===== src/rtl/synth_pkg.sv =====
// ============================================================================
//  synth_pkg
//  Shared types and default sizes for the voice allocator slice.
//  Revision: 1.0
// ============================================================================
`default_nettype none

package synth_pkg;

  localparam int NUM_NOTES_DEF  = 8;
  localparam int NUM_VOICES_DEF = 4;
  localparam int AGE_W_DEF      = 4;
  localparam int NOTE_W_DEF     = $clog2(NUM_NOTES_DEF);
  localparam int VOICE_W_DEF    = $clog2(NUM_VOICES_DEF);

  typedef logic [NOTE_W_DEF-1:0]  note_idx_t;
  typedef logic [VOICE_W_DEF-1:0] voice_idx_t;
  typedef logic [AGE_W_DEF-1:0]   age_t;

  typedef struct packed {
    logic      active;
    note_idx_t note;
    age_t      age;
  } voice_t;

  typedef enum logic [0:0] {
    ST_IDLE  = 1'b0,
    ST_SERVE = 1'b1
  } ctrl_state_t;

endpackage

`default_nettype wire


===== src/rtl/voice_select.sv =====
// ============================================================================
//  voice_select
//  Combinational search of the voice pool: note hit, lowest free, oldest.
//  Revision: 1.0
// ============================================================================
`default_nettype none

module voice_select
  import synth_pkg::*;
#(
  parameter int NUM_VOICES = NUM_VOICES_DEF
) (
  input  voice_t [NUM_VOICES-1:0] voices_i,
  input  note_idx_t               note_i,
  output logic                    hit_o,
  output voice_idx_t              hit_idx_o,
  output logic                    free_o,
  output voice_idx_t              free_idx_o,
  output voice_idx_t              oldest_idx_o
);

  age_t oldest_age;

  always_comb begin
    hit_o        = 1'b0;
    hit_idx_o    = '0;
    free_o       = 1'b0;
    free_idx_o   = '0;
    oldest_idx_o = '0;
    oldest_age   = voices_i[0].age;
    // Descending scan so the lowest matching index is the one left standing.
    for (int v = NUM_VOICES - 1; v >= 0; v--) begin
      if (voices_i[v].active && (voices_i[v].note == note_i)) begin
        hit_o     = 1'b1;
        hit_idx_o = voice_idx_t'(v);
      end
      if (!voices_i[v].active) begin
        free_o     = 1'b1;
        free_idx_o = voice_idx_t'(v);
      end
    end
    // Strict compare keeps ties on the lowest index.
    for (int v = 1; v < NUM_VOICES; v++) begin
      if (voices_i[v].age > oldest_age) begin
        oldest_age   = voices_i[v].age;
        oldest_idx_o = voice_idx_t'(v);
      end
    end
  end

endmodule

`default_nettype wire


===== src/rtl/voice_allocator.sv =====
// ============================================================================
//  voice_allocator
//  Allocates a pool of voices to note triggers; retrigger, free or steal.
//  Optional feature macro: VOICE_STEAL_EN (steal oldest voice instead of drop).
//  Revision: 1.0
// ============================================================================
`default_nettype none

module voice_allocator
  import synth_pkg::*;
#(
  parameter int NUM_NOTES  = NUM_NOTES_DEF,
  parameter int NUM_VOICES = NUM_VOICES_DEF,
  parameter int NOTE_W     = $clog2(NUM_NOTES),
  parameter int AGE_W      = AGE_W_DEF
) (
  input  logic                         clk_in,
  input  logic                         rst_in,
  input  logic [NUM_NOTES-1:0]         gate_in,
  input  logic [NUM_NOTES-1:0]         trigger_in,
  output logic [NUM_VOICES-1:0]        voice_active_out,
  output logic [NUM_VOICES*NOTE_W-1:0] voice_note_out,
  output logic [NUM_VOICES-1:0]        voice_trigger_out,
  output logic                         busy_out,
  output logic                         drop_out
);

  localparam age_t AGE_MAX = age_t'((1 << AGE_W) - 1);

  voice_t [NUM_VOICES-1:0] voices_q, voices_d;
  logic [NUM_NOTES-1:0]    pending_q, pending_d;
  logic [NUM_NOTES-1:0]    live, serviced;
  ctrl_state_t             state_q, state_d;
  logic [NUM_VOICES-1:0]   trig_q, trig_d;
  logic                    drop_q, drop_d;

  logic       svc_valid;
  note_idx_t  svc_note;
  logic       hit, free, alloc;
  voice_idx_t hit_idx, free_idx, oldest_idx, tgt;

  voice_select #(.NUM_VOICES(NUM_VOICES)) u_select (
    .voices_i     (voices_q),
    .note_i       (svc_note),
    .hit_o        (hit),
    .hit_idx_o    (hit_idx),
    .free_o       (free),
    .free_idx_o   (free_idx),
    .oldest_idx_o (oldest_idx)
  );

`ifndef VOICE_STEAL_EN
  logic unused_oldest;
  assign unused_oldest = ^oldest_idx;
`endif

  // Pending bits whose gate has already fallen are never served.
  assign live = (state_q == ST_SERVE) ? (pending_q & gate_in) : '0;

  always_comb begin
    svc_valid = 1'b0;
    svc_note  = '0;
    serviced  = '0;
    for (int n = NUM_NOTES - 1; n >= 0; n--) begin
      if (live[n]) begin
        svc_valid = 1'b1;
        svc_note  = note_idx_t'(n);
      end
    end
    if (svc_valid) serviced[svc_note] = 1'b1;
    // A fresh trigger on the bit being served re-arms it.
    pending_d = ((pending_q & ~serviced) | trigger_in) & gate_in;
    state_d   = (pending_d != '0) ? ST_SERVE : ST_IDLE;
  end

  always_comb begin
    voices_d = voices_q;
    trig_d   = '0;
    drop_d   = 1'b0;
    alloc    = 1'b0;
    tgt      = '0;
    if (svc_valid) begin
      if (hit) begin
        alloc = 1'b1;
        tgt   = hit_idx;
      end else if (free) begin
        alloc = 1'b1;
        tgt   = free_idx;
      end else begin
`ifdef VOICE_STEAL_EN
        alloc = 1'b1;
        tgt   = oldest_idx;
`else
        drop_d = 1'b1;
`endif
      end
    end
    for (int v = 0; v < NUM_VOICES; v++) begin
      if (voices_q[v].active && !gate_in[voices_q[v].note])
        voices_d[v].active = 1'b0;
      if (alloc && voices_q[v].active && (voice_idx_t'(v) != tgt) &&
          (voices_q[v].age != AGE_MAX))
        voices_d[v].age = voices_q[v].age + age_t'(1);
    end
    // Applied last so an allocation overrides a same-cycle release.
    if (alloc) begin
      voices_d[tgt].active = 1'b1;
      voices_d[tgt].note   = svc_note;
      voices_d[tgt].age    = '0;
      trig_d[tgt]          = 1'b1;
    end
  end

  always_ff @(posedge clk_in) begin
    if (rst_in) begin
      voices_q  <= '0;
      pending_q <= '0;
      state_q   <= ST_IDLE;
      trig_q    <= '0;
      drop_q    <= 1'b0;
    end else begin
      voices_q  <= voices_d;
      pending_q <= pending_d;
      state_q   <= state_d;
      trig_q    <= trig_d;
      drop_q    <= drop_d;
    end
  end

  generate
    for (genvar v = 0; v < NUM_VOICES; v++) begin : g_out
      assign voice_active_out[v]                 = voices_q[v].active;
      assign voice_note_out[v*NOTE_W +: NOTE_W]  = voices_q[v].note;
    end
  endgenerate

  assign voice_trigger_out = trig_q;
  assign drop_out          = drop_q;
  assign busy_out          = |pending_q;

endmodule

`default_nettype wire

===== config.mk =====
export PLATFORM = asap7
export DESIGN_NAME = voice_allocator
export DESIGN_NICKNAME = d
export VERILOG_FILES = /design/src/rtl/synth_pkg.sv /design/src/rtl/voice_select.sv /design/src/rtl/voice_allocator.sv
export SDC_FILE = /design/constraint.sdc
export NUM_CORES = 1
export LEC_CHECK = 0
export ABC_AREA = 1
export BUFFER_PORTS_ARGS = -buffer_cell BUFx2_ASAP7_75t_R
export CAP_MARGIN = 20
export CORE_ASPECT_RATIO = 0.75
export CORE_MARGIN = 1
export CORE_UTILIZATION = 45
export CORNER = BC
export CTS_CLUSTER_SIZE = 28
export DETAILED_ROUTE_END_ITERATION = 12
export GPL_TIMING_DRIVEN = 0
export PLACE_DENSITY = 0.65
export SETUP_SLACK_MARGIN = 2.0
export SYNTH_ARGS = -nofsm -noshare
export SYNTH_HDL_FRONTEND = slang
export SYNTH_HIERARCHICAL = 1
export SYNTH_MINIMUM_KEEP_SIZE = 0
export SYNTH_SLANG_ARGS = --single-unit

===== constraint.sdc =====
# times in ps, capacitances in fF
create_clock -name clk_in -period 1170 [get_ports clk_in]
set_input_delay 58.5 -clock clk_in [delete_from_list [all_inputs] [get_ports clk_in]]
set_output_delay 58.5 -clock clk_in [all_outputs]
set_load 1 [all_outputs]

==> results of run 1 <==
-- cell type report --
type,instances,area (um^2),area share
Timing Repair Buffer,38,2.770,0.07037
Inverter,64,2.974,0.07556
Sequential cell,30,8.748,0.2222
Tap cell,54,1.575,0.04000
Clock buffer,7,0.5103,0.01296
Multi-Input combinational cell,194,21.18,0.5381
Buffer,21,1.604,0.04074
-- stage by stage --
step | hold slack, ps | area, um^2 | power, mW
floorplan | 46.83 | 34.51 | 0.06347
global placement | 49.58 | 38.86 | 0.06848
detailed placement | 49.48 | 38.86 | 0.06863
CTS | 35.30 | 39.37 | 0.08852
global route | 33.72 | 39.37 | 0.09078
finish | 36.10 | 39.37 | 0.08811
-- layer usage --
layer  track usage  vias to the layer above  part of all wire
M7               0                        -                 0
M2          0.2036                     1370              0.45
M1               -                     1065                 -
M6               0                        0                 0
M4         0.02860                       22              0.10
M5         0.01900                        0             0.021
M3          0.1422                      127              0.42
-- final timing paths --
check / start / end / slack (ps) / cells past startpoint
worst max-delay path: state_q / voice_note_out[6] / 755 / 20
worst min-delay path: trigger_in[6] / pending_q[6] / 36 / 3
worst max register to register: state_q / voice_note_out[6] / 755 / 20
worst min register to register: voice_active_out[1] / voice_active_out[1] / 50 / 2
-- flip-flops by register name (all words and copies together) (netlist names) --
register	cells
pending_q	8
drop_out	1
voice_note_out	12
voice_trigger_out	4
voice_active_out	4
state_q	1
-- power by group --
group / total [mW] / internal [mW] / switching (mW)
combinational: 0.0259 / 0.0117 / 0.0142
sequential: 0.0411 / 0.0401 / 0.00104
clock: 0.0211 / 0.00794 / 0.0131
total: 0.0881 / 0.0597 / 0.0284
-- worst max-delay path: stages, from the launching register on --
cell      delay, ps
DFFHQNx1         40
BUFx6f           20
INVx8            10
AND3x4           23
INVx1             6
AND2x2           17
INVx2             8
OAI21x1          20
BUFx2            29
XOR2x2           23
OR4x1            31
AND2x2           18
INVx1             6
OR3x1            18
NOR2x1           13
AO22x1           27
INVx1            19
AOI21x1          17
NAND2x1          20
OA21x2           21
OA21x2           15
==> results.json, run 1 <==
{
  "critPathRequiredTime_ps": 1199,
  "ys_warn_count": 33,
  "fin_ws_ps": 754.9,
  "worst_slew_pin_slew_ps": 56.29,
  "drtAntennaViolNets": 0,
  "syn_to_final_growth_pct": 14.07,
  "cts-root-buf": "BUFx2",
  "placedCellCount": 401,
  "cts-resized-gates": 0,
  "slew_headroom": 0.8241,
  "drt_iter0_markers": 53,
  "cp.arrival_ps": 444,
  "syn_nets": 327,
  "syn_avg_cell_area_um2": 0.1117,
  "final_util": 0.5376,
  "wl_m3_um": 303,
  "vias": 2584,
  "layout.nets": 372,
  "crit_path_start_kind": "flip-flop",
  "grtUsageTotal": 0.08082,
  "worstSetupPathType": "flip-flop to flip-flop",
  "finalNonFillerCells": 408,
  "power.leakage_nw": 26.90,
  "fp-row-count": 27,
  "clkSinkCount": 30,
  "fin_crit_sh": 0.3548,
  "dpl.hpwl_um": 586.8,
  "max_freq_mhz": 2409,
  "num_antenna_cells": 0,
  "portBuffers": 38,
  "grt_pass1_wl_mm": 1.173,
  "die_w_um": 12.11,
  "path_clk_slew_ps": 21,
  "cp-end-kind": "flip-flop",
  "worstPathMaxFanout": 8,
  "gp_congestion": 0.5530,
  "rsz0062_at_grt": "false",
  "grt_overflow": 0,
  "finalSetupViolations": 0,
  "layout_common_cells": "BUFx2, INVx1, OA21x2",
  "grt_max_degree": 11,
  "postCtsSetupBuffers": 0,
  "wl_m2_um": 323,
  "clk_latency_ps": 37,
  "ios": 40,
  "netlist_area_um2": 34.51,
  "hold_path.class": "input port to flip-flop",
  "fillCellCount": 423,
  "firstDrtPassIters": 4,
  "cts_made_buffers": 5,
  "drv_slew": 0,
  "route.detailed.drc": 0,
  "timing.setup.tns_ps": 0,
  "finalHoldViolations": 0,
  "dp_slack_ps": 730.4,
  "min_period_ps": 415.1,
  "finClkSkew_ps": 2.932,
  "die_area_um2": 116.1,
  "h-tree-depth": 2,
  "syn_inst": 309,
  "die_h_um": 9.584,
  "first_global_vias": 2468,
  "wl_um": 716,
  "cts.path.max_buffers": 2,
  "hold_buffers": 0,
  "final_common_cell": "BUFx2",
  "cap_violations": 0,
  "vias_per_cell": 6.333,
  "core_um2": 73.22,
  "power_density_mw_per_mm2": 2238,
  "drive_above_1_share": 0.4435,
  "route.m4.wl_um": 73,
  "wire_per_inst_um": 1.755,
  "cts_tree": "done",
  "initial_core_util": 0.4713,
  "outcome": "finished, final reports clean",
  "vdd_drop_max_mv": 0.7839
}
Note: power is estimated with default switching activity, not from simulation.
==> run 2, diff against run 1 <==
--- a/config.mk
+++ b/config.mk
@@ -5,7 +5,7 @@
 export SDC_FILE = /design/constraint.sdc
 export NUM_CORES = 1
 export LEC_CHECK = 0
-export ABC_AREA = 1
+export ABC_AREA = 0
 export BUFFER_PORTS_ARGS = -buffer_cell BUFx2_ASAP7_75t_R
 export CAP_MARGIN = 20
 export CORE_ASPECT_RATIO = 0.75
==> constraint.sdc (replaced) <==
# times in ps, capacitances in fF
create_clock -name clk_in -period 410 [get_ports clk_in]
set_input_delay 20.5 -clock clk_in [delete_from_list [all_inputs] [get_ports clk_in]]
set_output_delay 20.5 -clock clk_in [all_outputs]
set_load 1 [all_outputs]
==> run 2 against run 1 <==
  * Critical path depth shrank 3
  * Combinational power grew to 3.1 times the previous value
  * First-iteration DRC count shrank 15%
  * Highest routed layer unchanged
==> results.json, run 2 <==
{
  "timing.setup.tns_ps": 0,
  "p_sw_mw": 0.08076,
  "largest_reg_flops": 12,
  "power_mw": 0.2792,
  "max_freq_mhz": 2556,
  "worst_slew_pin_slew_ps": 62.55,
  "route.detailed.drc": 0,
  "initial_core_util": 0.4712,
  "critPathRequiredTime_ps": 440,
  "power.leakage_nw": 26.35,
  "r2r-end": "voice_note_out[1]",
  "die_w_um": 11.76,
  "path_clk_slew_ps": 23,
  "core_um2": 68.23,
  "worstPathMaxFanout": 8,
  "gp_congestion": 0.5465,
  "crit_path_start_kind": "flip-flop",
  "slew_headroom": 0.8045,
  "switching_share": 0.2893,
  "cap_violations": 0,
  "drive_above_1_share": 0.4819,
  "num_antenna_cells": 0,
  "grt_pass1_wl_mm": 1.109,
  "cts_made_buffers": 5,
  "grtUsageTotal": 0.08012,
  "drt_iter0_markers": 45,
  "ios": 40,
  "syn_to_final_growth_pct": 15.69,
  "rr_startpoint": "state_q",
  "pwr-share-seq": 0.425,
  "cp-end-kind": "flip-flop",
  "die_area_um2": 109.6,
  "crit_path_start": "state_q",
  "final_common_cell": "BUFx2",
  "outcome": "finished, final reports clean",
  "timing.hold.ws_ps": 0.8401,
  "worstSetupPathType": "flip-flop to flip-flop",
  "dp_slack_ps": -15.35,
  "p_int_mw": 0.1984,
  "cp.arrival_ps": 421,
  "vdd_drop_max_mv": 2.065,
  "finalHoldViolations": 0,
  "fin_ws_ps": 18.83,
  "power_frac_comb": 0.284,
  "layout.nets": 349,
  "wl_um": 709,
  "netlist_area_um2": 32.15,
  "cts-root-buf": "BUFx2",
  "layout_common_cells": "BUFx2, INVx1, NAND2x1",
  "wire_per_inst_um": 1.846,
  "final_util": 0.5451,
  "vias_per_cell": 6.742,
  "fp-row-count": 26,
  "reg2reg_slack_ps": 19,
  "rr_worst_depth": 17,
  "hold_path.class": "input port to flip-flop",
  "ys_warn_count": 33,
  "drtAntennaViolNets": 0,
  "cts_tree": "done",
  "power_density_mw_per_mm2": 7507,
  "die_h_um": 9.319,
  "firstDrtPassIters": 3,
  "h-tree-depth": 2,
  "grt_max_degree": 11,
  "syn_avg_cell_area_um2": 0.1120,
  "syn_inst": 287,
  "crit_end": "voice_note_out[1]",
  "grt_overflow": 0,
  "finClkSkew_ps": 3.412,
  "syn_nets": 305,
  "cts.path.max_buffers": 2,
  "p_clk_frac": 0.290,
  "clk_latency_ps": 37,
  "drv_slew": 0,
  "fin_crit_sh": 0.9541,
  "vias": 2589,
  "clkSinkCount": 30,
  "first_global_vias": 2397,
  "portBuffers": 35,
  "rsz0062_at_grt": "false",
  "finalSetupViolations": 0,
  "min_period_ps": 391.2,
  "dpl.hpwl_um": 546.5
}
-- run 2: changes by cell type in the layout (fill, tap and decap cells not counted), sizes merged, moves of 6 or more --
| cell | delta |
|---|---|
| AO21 | -11 |
| AOI21 | -7 |
| BUF | +12 |
| INV | -19 |
| NAND2 | +14 |
| NOR2 | -28 |
| OA21 | -29 |
| OA211 | +29 |
| OAI21 | -7 |
| OR2 | +6 |
| OR3 | +19 |
| XNOR2 | +7 |
-- run 2: metal layers --
layer,vias to the layer above,routed length [um],global-route usage
M5,0,19,0.01837
M2,1384,309,0.2017
M1,1033,-,-
M4,28,71,0.02949
M6,0,0,0
M7,-,0,0
M3,144,308,0.1423
-- run 2: power by group through the flow --
stage               logic, mW  clock network, mW  registers (mW)
finish                 0.0794             0.0811           0.119
global route           0.0832             0.0857           0.119
CTS                    0.0789             0.0829           0.119
detailed placement     0.0784                  0           0.123
global placement       0.0781                  0           0.123
floorplan              0.0643                  0           0.123
-- run 2: worst min path at each step --
stage	from	end	slack, ps	cells past startpoint
floorplan	gate_in[0]	pending_q[0]	33	2
global placement	gate_in[0]	pending_q[0]	36	2
detailed placement	gate_in[0]	pending_q[0]	36	2
CTS	gate_in[1]	pending_q[1]	0.1	3
global route	gate_in[1]	pending_q[1]	0.5	3
finish	gate_in[1]	pending_q[1]	0.8	3
-- run 2: final cells by class --
cell class / instances / area, um^2
Multi-Input combinational cell: 179 / 18.65
Buffer: 33 / 2.785
Tap cell: 52 / 1.516
Sequential cell: 30 / 8.763
Timing Repair Buffer: 37 / 2.712
Inverter: 45 / 1.983
Clock buffer: 8 / 0.7873
Fill cell: 393 / 31.04
-- run 2: stage by stage --
step,area [um^2],instances
after floorplan,32.15,287
after global placement,36.22,374
after detailed placement,36.22,374
after CTS,37.09,383
after global routing,37.19,384
final,37.19,384
-- run 2: timing repair --
item	4_1_cts	5_1_grt
hold buffers	1	0
hold endpoints to repair	1	0
pin swaps	0	0
endpoints found under the setup margin	7	7
setup buffers	0	1
gates resized for setup	1	1
-- run 2: worst max-delay path: stages (launching register included) --
cell	delay, ps
DFFHQNx2	49
INVx1	19
AND3x1	16
AO32x1	21
AO21x1	16
BUFx2	22
INVx2	22
XNOR2x2	29
AND4x1	19
OR4x1	28
BUFx3	19
NAND2x1	11
OA21x2	23
INVx1	12
OR3x1	22
BUFx2	23
NAND2x1	10
OA211x2	20
